`src/rtl/acum_sched_pkg.sv`:
```
// acum_sched_pkg: state encoding and width helpers shared by the accumulator scheduler
package acum_sched_pkg;
  typedef enum logic [2:0] {S_IDLE, S_CLEAR, S_ACCUM, S_DRAIN, S_DONE} state_t;
  function automatic int sample_w(int nb);
    return nb + 1;
  endfunction
  function automatic int result_w(int nb);
    return nb + 4;
  endfunction
  function automatic int id_w(int n);
    return n > 1 ? $clog2(n) : 1;
  endfunction
endpackage

```
`src/rtl/acum_sched_rr_arbiter.sv`:
```
// rr_arbiter: combinational round-robin pick of the first request at or after ptr
module rr_arbiter
  import acum_sched_pkg::*;
#(
  parameter int N = 2
) (
  input  logic [N-1:0]        req,
  input  logic [id_w(N)-1:0]  ptr,
  output logic [N-1:0]        grant,
  output logic [id_w(N)-1:0]  idx,
  output logic                any
);
  localparam int IW = id_w(N);
  always_comb begin
    grant = '0;
    idx   = '0;
    any   = |req;
    // walk offsets from farthest to nearest so the nearest request wins
    for (int k = N - 1; k >= 0; k--) begin
      if (req[(int'(ptr) + k) % N]) begin
        grant = '0;
        grant[(int'(ptr) + k) % N] = 1'b1;
        idx = IW'((int'(ptr) + k) % N);
      end
    end
  end
endmodule

```
`src/rtl/acum_sched.sv`:
```
// acum_sched: round-robin scheduler sharing one accumulator among N_REQ requesters
module acum_sched
  import acum_sched_pkg::*;
#(
  parameter int NB_INPUT  = 3,
  parameter int N_REQ     = 2,
  parameter int BURST_LEN = 8,
  parameter int ACC_LAT   = 2
) (
  input  logic                                  e_clk,
  input  logic                                  e_reset,
  input  logic [N_REQ-1:0]                      e_req,
  input  logic [N_REQ-1:0]                      e_valid,
  input  logic [N_REQ*sample_w(NB_INPUT)-1:0]   e_data,
  output logic [N_REQ-1:0]                      s_ready,
  output logic [N_REQ-1:0]                      s_grant,
  output logic                                  s_acc_clr,
  output logic                                  s_acc_en,
  output logic [sample_w(NB_INPUT)-1:0]         s_acc_sum,
  input  logic [result_w(NB_INPUT)-1:0]         e_acc_result,
  input  logic                                  e_acc_ovf,
  output logic                                  s_done,
  output logic [id_w(N_REQ)-1:0]                s_done_id,
  output logic [result_w(NB_INPUT)-1:0]         s_result,
  output logic                                  s_overflow,
  output logic                                  s_busy
);
  localparam int SW = sample_w(NB_INPUT);
  localparam int RW = result_w(NB_INPUT);
  localparam int IW = id_w(N_REQ);
  localparam int CW = $clog2((BURST_LEN > ACC_LAT ? BURST_LEN : ACC_LAT + 1) + 1);
  state_t state_q, state_d;
  logic [IW-1:0] ptr_q, ptr_d, gidx_q, gidx_d, id_q, id_d, arb_idx, nxt_ptr;
  logic [CW-1:0] cnt_q, cnt_d;
  logic [N_REQ-1:0] ready_q, ready_d, grant_q, grant_d, arb_grant;
  logic [SW-1:0] sum_q, sum_d, data_sel;
  logic [RW-1:0] result_q, result_d;
  logic sticky_q, sticky_d, clr_q, clr_d, en_q, en_d, done_q, done_d;
  logic ovf_q, ovf_d, busy_q, busy_d, arb_any, hs;
  rr_arbiter #(.N(N_REQ)) u_arb (
    .req   (e_req),
    .ptr   (ptr_q),
    .grant (arb_grant),
    .idx   (arb_idx),
    .any   (arb_any)
  );
  assign hs       = |(ready_q & e_valid);
  assign data_sel = e_data[gidx_q*SW +: SW];
  assign nxt_ptr  = (gidx_q == IW'(N_REQ - 1)) ? '0 : gidx_q + IW'(1);
  always_comb begin
    state_d  = state_q;
    ptr_d    = ptr_q;
    gidx_d   = gidx_q;
    grant_d  = grant_q;
    cnt_d    = cnt_q;
    sticky_d = sticky_q;
    ready_d  = '0;
    clr_d    = 1'b0;
    en_d     = 1'b0;
    sum_d    = sum_q;
    done_d   = 1'b0;
    id_d     = id_q;
    result_d = result_q;
    ovf_d    = ovf_q;
    case (state_q)
      S_IDLE: if (arb_any) begin
        state_d = S_CLEAR;
        grant_d = arb_grant;
        gidx_d  = arb_idx;
      end
      S_CLEAR: begin
        state_d  = S_ACCUM;
        clr_d    = 1'b1;
        cnt_d    = '0;
        sticky_d = 1'b0;
      end
      S_ACCUM: begin
        sticky_d = sticky_q | e_acc_ovf;
        en_d     = hs;
        sum_d    = hs ? data_sel : sum_q;
        cnt_d    = hs ? cnt_q + CW'(1) : cnt_q;
        // an acceptance on the final sample outranks a dropped request
        if (hs && cnt_q == CW'(BURST_LEN - 1)) begin
          state_d = S_DRAIN;
          cnt_d   = '0;
        end else if (!hs && !e_req[gidx_q]) begin
          state_d = S_IDLE;
          grant_d = '0;
          ptr_d   = nxt_ptr;
        end else ready_d = grant_q;
      end
      S_DRAIN: begin
        sticky_d = sticky_q | e_acc_ovf;
        state_d  = (cnt_q == CW'(ACC_LAT)) ? S_DONE : S_DRAIN;
        cnt_d    = cnt_q + CW'(1);
      end
      S_DONE: begin
        state_d  = S_IDLE;
        done_d   = 1'b1;
        result_d = e_acc_result;
        ovf_d    = sticky_q;
        id_d     = gidx_q;
        ptr_d    = nxt_ptr;
        grant_d  = '0;
      end
      default: state_d = S_IDLE;
    endcase
    busy_d = state_d != S_IDLE;
  end
  always_ff @(posedge e_clk) begin
    if (!e_reset) begin
      state_q  <= S_IDLE;
      ptr_q    <= '0;
      gidx_q   <= '0;
      grant_q  <= '0;
      cnt_q    <= '0;
      sticky_q <= 1'b0;
      ready_q  <= '0;
      clr_q    <= 1'b0;
      en_q     <= 1'b0;
      sum_q    <= '0;
      done_q   <= 1'b0;
      id_q     <= '0;
      result_q <= '0;
      ovf_q    <= 1'b0;
      busy_q   <= 1'b0;
    end else begin
      state_q  <= state_d;
      ptr_q    <= ptr_d;
      gidx_q   <= gidx_d;
      grant_q  <= grant_d;
      cnt_q    <= cnt_d;
      sticky_q <= sticky_d;
      ready_q  <= ready_d;
      clr_q    <= clr_d;
      en_q     <= en_d;
      sum_q    <= sum_d;
      done_q   <= done_d;
      id_q     <= id_d;
      result_q <= result_d;
      ovf_q    <= ovf_d;
      busy_q   <= busy_d;
    end
  end
  assign s_ready    = ready_q;
  assign s_grant    = grant_q;
  assign s_acc_clr  = clr_q;
  assign s_acc_en   = en_q;
  assign s_acc_sum  = sum_q;
  assign s_done     = done_q;
  assign s_done_id  = id_q;
  assign s_result   = result_q;
  assign s_overflow = ovf_q;
  assign s_busy     = busy_q;
endmodule

```
`config.mk`:
```
export PLATFORM = asap7
export DESIGN_NAME = acum_sched
export DESIGN_NICKNAME = d
export VERILOG_FILES = /design/src/rtl/acum_sched_pkg.sv /design/src/rtl/acum_sched_rr_arbiter.sv /design/src/rtl/acum_sched.sv
export SDC_FILE = /design/constraint.sdc
export NUM_CORES = 1
export LEC_CHECK = 0
export ABC_AREA = 1
export BUFFER_PORTS_ARGS = -buffer_cell BUFx2_ASAP7_75t_R
export CAP_MARGIN = 20
export CORE_MARGIN = 1
export CORE_UTILIZATION = 35
export CORNER = BC
export CTS_CLUSTER_DIAMETER = 10
export DETAILED_ROUTE_END_ITERATION = 8
export HOLD_SLACK_MARGIN = 15.0
export PLACE_DENSITY = 0.57
export SLEW_MARGIN = 30
export SYNTH_ARGS = -nofsm -noshare
export SYNTH_HDL_FRONTEND = slang
export SYNTH_SLANG_ARGS = --single-unit
```
`constraint.sdc`:
```
# times in ps, capacitances in fF
create_clock -name e_clk -period 145 [get_ports e_clk]
set_input_delay 14.5 -clock e_clk [delete_from_list [all_inputs] [get_ports e_clk]]
set_output_delay 14.5 -clock e_clk [all_outputs]
set_load 2 [all_outputs]
```
# Yosys cells after proc, flatten, opt, wreduce, memory -nomap -nowiden
# Index checks and enable logic that the tools add are counted.
[totals]
register_bits = 31
latch_bits = 0
mem_bits_rw = 0
rom_bits = 0
input_bits = 22
wordCells = 95
mem_count = 0
[op_classes]
addsub = 3
multipliers = 0
n_div = 0
n_lt_le_gt_ge = 5
eq_ne = 10
n_shift = 1
mux = 34
bitwise_logic = 5
n_reduce_logical = 22
[ops]
columns = ["op", "n"]
rows = [
  ["$mux 1", 16],
  ["$mux 3", 4],
  ["$pmux 3 s4", 1],
  ["$pmux 4 s3", 1],
  ["$mux 2", 5],
  ["$reduce_bool 3->1", 3],
  ["$mux 4", 2],
  ["$reduce_and 2->1", 4],
  ["$shiftx 8x4->4", 1],
  ["$eq 3x2->1 const B", 2],
  ["$ne 2x2->1 const B", 3],
  ["$pmux 2 s3", 1],
  ["$reduce_and 3->1", 2],
  ["$reduce_or 2->1", 3],
  ["$add 4x1->4 const B", 1],
  ["$eq 4x2->1 const B", 1],
  ["$eq 4x3->1 const B", 1],
  ["$logic_and 1x1->1", 4],
  ["$lt 1x2->1 const B", 2],
  ["$pmux 1 s2", 2],
  ["$reduce_bool 2->1", 2],
  ["$eq 3x1->1 const B", 1],
  ["$eq 3x3->1 const B", 1],
  ["$logic_not 3->1", 1],
  ["other kinds (12)", 16],
]

# Longest topological paths before layout
# Gate-level depths: netlist of run 1.
[logic_depth]
ltp_word = 10
ltp_mapped = 8
ltp_nobuf = 7

# Cells and area by module
# Synthesis of run 1 repeated with hierarchy kept, for this count alone.
[hier_totals]
hier_cells = 203
hier_area_um2 = 23.984
[modules_own_cells]
columns = ["module", "n_inst", "cells_each", "area_each_um2", "seq_area_each_um2"]
rows = [
  ["acum_sched", 1, 196, 23.328, 9.040],
  ["rr_arbiter", 1, 7, 0.656, 0.000],
]

# Least setup slack after synthesis of run 1
# Ideal clock, no wire load.
[synth_timing]
path_type = "register to register"
startpoint = "reg state_q[1]"
endpoint = "reg cnt_q[2]"
setup_ps = 15.2
t_arrival_ps = 146.3
t_required_ps = 129.8
path_slack_ps = -16.5
stages_incl_launch_ff = 8
synth_period_minus_slack_ps = 161.5
path_cell_list = "DFFHQNx1 > INVx3 > NAND2x2 > NOR2x2 > NAND2x2 > NAND2x1 > AO21x1 > NOR2x1"
[synth_via]
elab_chain_cells = 3
word_cells_on_any_way = 7
[synth_lines]
columns = ["element", "line_no", "rtl"]
rows = [
  ["start, declared", "acum_sched.sv:32", "state_t state_q, state_d;"],
  ["start signal, assigned", "acum_sched.sv:128", "state_q <= state_d;"],
  ["$eq 3x2->1 / $eq 3x1->1 (equally long branches)", "acum_sched.sv:65", "case (state_q)"],
  ["$ne 3x3->1 (no line) / $reduce_bool 3->1 (equally long branches)", "-", ""],
  ["$reduce_and 2->1 (no line)", "-", ""],
  ["end signal, assigned", "acum_sched.sv:132", "cnt_q <= cnt_d;"],
  ["end, declared", "acum_sched.sv:34", "logic [CW-1:0] cnt_q, cnt_d;"],
]
# Several ways; a longest one is shown, not always the timed one.
# A chain may end at the register's enable or synchronous reset.

# Worst setup path in the final report of run 1
[layout_timing]
startpoint = "reg state_q[0]"
endpoint = "reg grant_q[1], in the netlist s_grant[1]"
[layout_via]
elab_chain_cells = 3
word_cells_on_any_way = 8
[layout_lines]
columns = ["element", "line_no", "rtl"]
rows = [
  ["$eq 3x2->1 (tied with other cells)", "acum_sched.sv:65", ""],
  ["$ne 2x2->1 (no line) / $reduce_bool 3->1 (equally long branches)", "-", ""],
  ["$reduce_and 3->1 (no line)", "-", ""],
  ["end signal, assigned", "acum_sched.sv:131", "grant_q <= grant_d;"],
  ["end, declared", "acum_sched.sv:35", "logic [N_REQ-1:0] ready_q, ready_d, grant_q, grant_d, arb_grant;"],
]
# Several ways; a longest one is shown, not always the timed one.

==> key figures, run 1 <==
Yosys
  • Post-synth top area cell: DFFHQNx1
  • Top area cells in the synthesized netlist: DFFHQNx1 38%, AOI21x1 8.9%, OA21x2 7.7%
  • Post-synthesis cell type count: 21
  • Synthesis-stage register bit count: 31
  • Register area share after synthesis: 38.1%
  • Share of the synthesized area in the top cell type: 38.1%
  • Post-Synthesis Cells: 195
  • Mapped Area: 23.7 sq um
  • Post-Syn Nets: 217
  • Synth cell count leaders: 33 x INVx1, 31 x DFFHQNx1, 20 x NOR2x1
  • Count leader, synth: INVx1
  • YS warnings: 1
  • Post-synth ARST share: 0%
  • Syn avg cell area: 0.122 sq um
  • Ys flop type: DFFHQNx1

Route
  • M4 WL: around 44 microns
  • Via count: around 2000
  • DR iter-0 viols: 22
  • Routed wl M3: 228 microns
  • First-pass iteration count of the detailed router: 2
  • Routed length per instance: 1.32 microns
  • M2 wire length: 205 microns
  • Final WL: 496 microns
  • DRC: 0
  • DR vias/cell: ~5.2
  • Antenna-violating nets left: 0

Worst hold path
  • Type of the worst min-delay path: in -> reg
  • WHS Endpoint: s_grant[0]$_SDFFE_PN0P_
  • Hold path depth: 4
  • Hold_sp: e_reset

Clocking
  • Clock sinks: 31
  • Latest clock arrival within the worst-skew pair: between 30 and 40 ps
  • CTS tree: built
  • Clock slew at reported path FFs: around 26 ps
  • CTS Buf Count: 5
  • Clock tree buffer depth: 2
  • Root Driver: BUFx2
  • H-tree levels: 2

Setup path
  • Reg2reg end: s_grant[1]$_SDFFE_PN0P_
  • Crit path max fanout: 3
  • WP data arrival: 184 ps
  • Reg2reg setup slack: -8 ps
  • Worst r2r src: state_q[0]$_SDFF_PN0_
  • Crit end category: flop
  • CP Class: reg -> reg
  • Buf/Inv on CP: 2
  • Critical Path Start Type: flop
  • Crit path largest cell delay: 54 ps
  • CP Cell Sequence: BUFx6f, NAND3x2, NAND2x2, BUFx6f, OAI21x1, NOR2x1, NOR2x1
  • Family with the most delay on the worst path: flip-flops
  • Worst EP required: around 180 ps
  • R2R depth: 7
  • Critical path's slowest cell: DFFHQNx2

Layout
  • Diode count: 0
  • Share of layout cells above drive strength 1: 55.2%
  • Nets: roughly 340
  • Layout overhead on the synthesized area: 53.0%
  • Util after Layout: between 50% and 60%
  • Final instance area: around 36 sq um

STA
  • Worst slew margin: a little over four fifths
  • Crit path time final: roughly 150 ps
  • Clk_skew: around 3.5 ps
  • Fin. max-slew vios: 0
  • Final WS setup: -8.04 ps
  • Slew @ Worst Pin: 50.6 ps
  • Final setup violation count: 21
  • Period utilisation layout: 106%
  • RSZ-0062 raised after global routing: yes
  • Final hold vios: 0
  • Maximum clock rate: 6530 MHz
  • Setup TNS: -97.3 ps

Floorplan
  • Total die area: ~100 sq um
  • Die Height: around 10 microns
  • Initial Util: 35.9%
  • Core area: 66.0 sq um
  • Row count: 30
  • I/O pin count: between 40 and 50
  • Die Wd: roughly 10 microns

Global routing
  • GRT Util Overall: 6.12%
  • Total congestion overflow: 0
  • First-pass GRT wire length: 801 microns
  • Number of global-route vias before repair: about 1900
  • Largest net degree at the start of global routing: 17

Placed design
  • IO buf count: 42
  • Post-placement cell area: 30.9 sq um
  • Final estimated routing congestion in global placement: 0.522
  • Detailed placer's ending HPWL: 355 microns

Power and ir drop
  • Static Leak: 25.0 nW
  • VDD IR-drop max: 0.00669 V
  • Cell area power density: 23200 nW/um^2

Outcome
  • Outcome: finished with violations
  • Failing checks: negative setup slack

Job
  • Max_cap viols: 0
final cells by class:
cell class,count,area [sq um]
inverters,40,1.90
multi-input cells,118,12.9
clock inverters,2,0.175
flip-flops and latches,31,9.07
clock buffers,6,0.598
repair buffers,118,9.90
fillers,348,29.7
well taps,60,1.75
worst max-delay path by stage:
| stage | from | to | slack [ps] | depth (start not counted) |
|---|---|---|---|---|
| 2_1_floorplan | state_q[1]$_SDFF_PN0_ | s_busy$_SDFF_PN0_ | -12 | 7 |
| 3_3_place_gp | state_q[1]$_SDFF_PN0_ | s_busy$_SDFF_PN0_ | -9 | 8 |
| 3_5_place_dp | state_q[1]$_SDFF_PN0_ | s_busy$_SDFF_PN0_ | -11 | 8 |
| 4_1_cts | state_q[1]$_SDFF_PN0_ | s_busy$_SDFF_PN0_ | -8 | 8 |
| 5_1_grt | state_q[1]$_SDFF_PN0_ | cnt_q[1]$_SDFFE_PN0P_ | -14 | 7 |
| 6_report | state_q[0]$_SDFF_PN0_ | s_grant[1]$_SDFFE_PN0P_ | -8 | 7 |
cell usage in the layout (no fill, tap or decap):
| master | netlist | layout |
|---|---|---|
| INVx2 | 6 | 6 |
| AOI221x1 | 1 | 1 |
| NOR2x1 | 20 | 18 |
| DFFHQNx1 | 31 | 29 |
| BUFx2 | 4 | 86 |
| OA21x2 | 18 | 18 |
| NAND3x2 | 0 | 3 |
| AO21x1 | 11 | 11 |
| OAI21x1 | 9 | 9 |
| BUFx6f | 1 | 13 |
| INVx5 | 0 | 1 |
| NAND3x1 | 5 | 2 |
| NOR2x2 | 1 | 3 |
| OA211x2 | 1 | 1 |
| INVx3 | 1 | 3 |
| AOI21x1 | 18 | 18 |
| NAND2x1 | 19 | 17 |
| AND4x1 | 3 | 3 |
| INVx1 | 33 | 32 |
| BUFx12 | 0 | 1 |
| AND2x2 | 7 | 7 |
| NAND2x2 | 4 | 6 |
| BUFx3 | 1 | 24 |
| DFFHQNx2 | 0 | 2 |
| NOR3x1 | 1 | 1 |
cell families (layout without fill, tap and decap cells):
| kind of cell | count (synthesis) | in the layout | share of synthesized area (%) |
|---|---|---|---|
| and+or+nand+nor | 60 | 60 | 25.4 |
| AOI/OAI and AO/OA | 58 | 58 | 26.4 |
| DFF | 31 | 31 | 38.1 |
| buffers and inverters | 46 | 166 | 10.1 |
layer usage:
layer	part of all wire [%]	up-vias	global-route usage, %
M1	-	846	-
M2	41	1012	13.2
M3	46	84	11.8
M4	8.9	22	2.76
M5	3.4	0	2.13
M6	0	0	0
M7	0	-	0
report_power, final:
group	switching (W)	internal, W	total (W)
Sequential	0.0000130	0.000344	0.000357
Clock	0.000128	0.000103	0.000230
Combinational	0.000123	0.000130	0.000254
Total	0.000264	0.000577	0.000841
state kept, by name, summed over array words and instances (netlist names):
signal,cells
s_overflow,1
s_ready,2
s_acc_en,1
gidx_q,1
cnt_q,4
ptr_q,1
sticky_q,1
s_done,1
s_done_id,1
s_grant,2
s_result,7
s_acc_sum,4
s_acc_clr,1
s_busy,1
state_q,3
stage by stage:
step                      hold slack [ps]  cells  setup slack, ps  power [W]
after global routing                 17.9    375            -14.0   0.000863
final                                17.1    375            -8.04   0.000841
after detailed placement             32.1    319            -10.9   0.000568
after CTS                            15.6    368            -7.53   0.000812
after floorplan                      18.9    195            -11.8   0.000499
after global placement               31.9    319            -9.11   0.000568
worst register-to-register path: cells and delay by family, from the launching register on:
kind | cells | stage delay [ps]
DFF | 1 | 54
and+or+nand+nor | 4 | 46
buffers and inverters | 2 | 35
AOI/OAI and AO/OA | 1 | 10
timing repair:
action	CTS	global route
hold buffers	39	0
endpoints found under the setup margin	22	25
hold endpoints to repair	21	0
gates resized for setup	2	12
pin swaps	5	19
setup buffers	2	7
No activity file was read; power rests on OpenSTA's default activity.
==> inputs of run 2 (changes only) <==
- ABC_AREA: 1 -> 0
- PLACE_DENSITY: 0.57 -> 0.58
- SYNTH_HIERARCHICAL: default -> 1
- SYNTH_MINIMUM_KEEP_SIZE: default -> 0
==> run 2 against run 1 <==
  * The run still ends with negative setup slack unresolved
  * Cell count is 17% lower
  * Non-clock buffer count down 28
  * First-iteration DRC count increased by 59%
==> key figures, run 2 <==
Clocking
  • Clock sinks: 31
  • H-tree levels: 2
  • Latest clock arrival within the worst-skew pair: 37 ps
  • CTS tree: built
  • Clock slew at reported path FFs: 23 ps
  • Root Driver: BUFx2
  • CTS Buf Count: 5
  • Clock tree buffer depth: 2

STA
  • Slew @ Worst Pin: 69.7 ps
  • Final setup violation count: 15
  • Final hold vios: 0
  • Maximum clock rate: 6610 MHz
  • Final WS setup: -6.26 ps
  • Fin. max-slew vios: 0
  • RSZ-0062 raised after global routing: yes
  • Period utilisation layout: 104%
  • Worst slew margin: 78.2%
  • Clk_skew: 2.83 ps
  • Crit path time final: 151 ps

Route
  • Routed length per instance: approximately 1.3 microns
  • First-pass iteration count of the detailed router: 2
  • DR iter-0 viols: 35
  • DRC: 0
  • Via count: 1707
  • Antenna-violating nets left: 0
  • DR vias/cell: about 5.5
  • Final WL: ~420 microns

Placed design
  • IO buf count: 42
  • Post-placement cell area: about 27 sq um
  • Detailed placer's ending HPWL: roughly 300 microns
  • Final estimated routing congestion in global placement: 0.491

Power and ir drop
  • Sw frac: 25.9%
  • Comb pwr share: 19.8%
  • Switching Power: ~0.00018 W
  • Cell area power density: 23800 nW/um^2
  • Final Power: 0.000710 W
  • VDD IR-drop max: approximately 0.0055 V
  • P_int: between 0.0005 and 0.0006 W
  • Clock power share: 32.2%
  • Static Leak: 19.9 nW
  • Part of the power in registers: between 40% and 50%

Yosys
  • Ys flop type: DFFHQNx1
  • Mapped Area: 21.1 sq um
  • Synthesis-stage register bit count: 31
  • Post-Syn Nets: 191
  • Top area cells in the synthesized netlist: DFFHQNx1 43%, OA211x2 7.8%, AO21x1 6.2%
  • Count leader, synth: DFFHQNx1
  • Post-synthesis cell type count: 30
  • Register area share after synthesis: 42.9%
  • Post-synth top area cell: DFFHQNx1
  • Syn avg cell area: 0.125 sq um
  • Share of the synthesized area in the top cell type: 42.9%
  • Post-Synthesis Cells: 169
  • Post-synth ARST share: 0%
  • Synth cell count leaders: 31 x DFFHQNx1, 29 x INVx1, 15 x AO21x1, 15 x NAND2x1, 14 x OA211x2
  • YS warnings: 33

Outcome
  • Outcome: finished with violations
  • Failing checks: negative setup slack

Layout
  • Layout overhead on the synthesized area: 41.9%
  • Share of layout cells above drive strength 1: between 50% and 60%
  • Most frequent cells in the layout: 74 x BUFx2, 30 x DFFHQNx1, 28 x INVx1, 18 x BUFx3, 15 x AO21x1
  • Max reg flops: 7
  • Util after Layout: 51.2%
  • Nets: 278
  • Diode count: 0
  • Final instance area: 29.9 sq um
  • Most common cell after layout, fill and taps aside: BUFx2

Setup path
  • CP Class: reg -> reg
  • Reg2reg setup slack: -6 ps
  • WP data arrival: 182 ps
  • Critical path origin: state_q[1]$_SDFF_PN0_
  • Critical Path Start Type: flop
  • Worst setup path endpoint: cnt_q[1]$_SDFFE_PN0P_
  • Crit path largest cell delay: 50 ps
  • Reg2reg end: cnt_q[1]$_SDFFE_PN0P_
  • R2R depth: 5
  • Crit end category: flop
  • Worst r2r src: state_q[1]$_SDFF_PN0_
  • Crit path max fanout: 6
  • CP Cell Sequence: INVx5, AND3x4, AO21x2, AND5x1, OR3x2
  • Worst EP required: 176 ps
  • Critical path's slowest cell: DFFHQNx1

Floorplan
  • I/O pin count: 43
  • Row count: 28
  • Die Height: between 9 and 10 microns
  • Initial Util: 36.1%
  • Total die area: 95.2 sq um
  • Core area: 58.4 sq um
  • Die Wd: 9.76 microns

Worst hold path
  • Type of the worst min-delay path: in -> reg

Job
  • Max_cap viols: 0

Global routing
  • Total congestion overflow: 0
  • Number of global-route vias before repair: 1665
  • Largest net degree at the start of global routing: 31
  • First-pass GRT wire length: 707 microns
  • GRT Util Overall: 5.64%
==> run 2: layer usage <==
| metal | routed length [microns] | part of all wire, % | GRT usage, % |
|---|---|---|---|
| M7 | 0 | 0 | 0 |
| M6 | 0 | 0 | 0 |
| M4 | 23 | 5.5 | 1.94 |
| M5 | 22 | 5.3 | 2.73 |
| M2 | 179 | 43 | 12.5 |
| M3 | 189 | 46 | 10.4 |
==> run 2: layout make-up <==
cell class                      instances  area (sq um)
Sequential cell                        31          9.05
Clock buffer                            7         0.714
Inverter                               33          1.57
Multi-Input combinational cell         95          9.78
Timing Repair Buffer                   90          7.04
Clock inverter                          1        0.0729
Tap cell                               56          1.63
Fill cell                             304          28.5
==> run 2: power groups by stage <==
| stage | clock [W] | sequential (W) | combinational [W] |
|---|---|---|---|
| final | 0.000228 | 0.000340 | 0.000141 |
| after floorplan | 0 | 0.000353 | 0.0000827 |
| after global placement | 0 | 0.000354 | 0.000120 |
| after detailed placement | 0 | 0.000354 | 0.000120 |
| after global routing | 0.000244 | 0.000341 | 0.000147 |
| after CTS | 0.000234 | 0.000340 | 0.000141 |
==> run 2: worst max-delay path: cells and delay by family, from the launching register on <==
family	cells	cell delay, ps
AND/OR/NAND/NOR	3	63
AO/OA/AOI/OAI	1	22
buffers and inverters	1	9
flip-flops	1	50
==> run 2: metrics by stage <==
stage                     setup TNS, ps  worst slack [ps]  hold WS [ps]  instances
after floorplan                    -108             -17.4          22.8        169
after global placement            -47.3             -9.31          36.8        275
after detailed placement          -48.3             -9.96          36.9        275
after CTS                         -13.1             -5.83          17.9        311
after global routing              -99.3             -8.56          17.4        313
final                             -31.5             -6.26          19.3        313
==> run 2: how the worst min path moves through the flow <==
| stage | to | slack [ps] | cells past startpoint | from |
|---|---|---|---|---|
| 2_1_floorplan | s_grant[0]$_SDFFE_PN0P_ | 23 | 2 | e_req[1] |
| 3_3_place_gp | s_result[4]$_SDFFE_PN0P_ | 37 | 2 | e_acc_result[4] |
| 3_5_place_dp | s_result[2]$_SDFFE_PN0P_ | 37 | 2 | e_acc_result[2] |
| 4_1_cts | s_result[1]$_SDFFE_PN0P_ | 18 | 4 | e_acc_result[1] |
| 5_1_grt | s_acc_sum[2]$_SDFFE_PN0P_ | 17 | 4 | e_data[2] |
| 6_report | s_result[2]$_SDFFE_PN0P_ | 19 | 4 | e_acc_result[2] |
==> run 2: cells by family (layout without fill, tap and decap cells) <==
kind of cell    after synthesis  after routing  share of synthesized area (%)
compound gates               45             45                           22.7
xor+xnor                      1              1                          0.762
buf+inv                      43            131                           11.7
flops                        31             31                           42.9
simple gates                 49             49                           21.9
==> run 2: repair_timing <==
item                                    in CTS  in global routing
gates cloned                                 0                  1
pin swaps                                    5                 16
endpoints found under the setup margin       6                 19
gates resized for setup                      1                  3
setup buffers                                2                  1
hold endpoints to repair                    18                  0
hold buffers                                26                  0
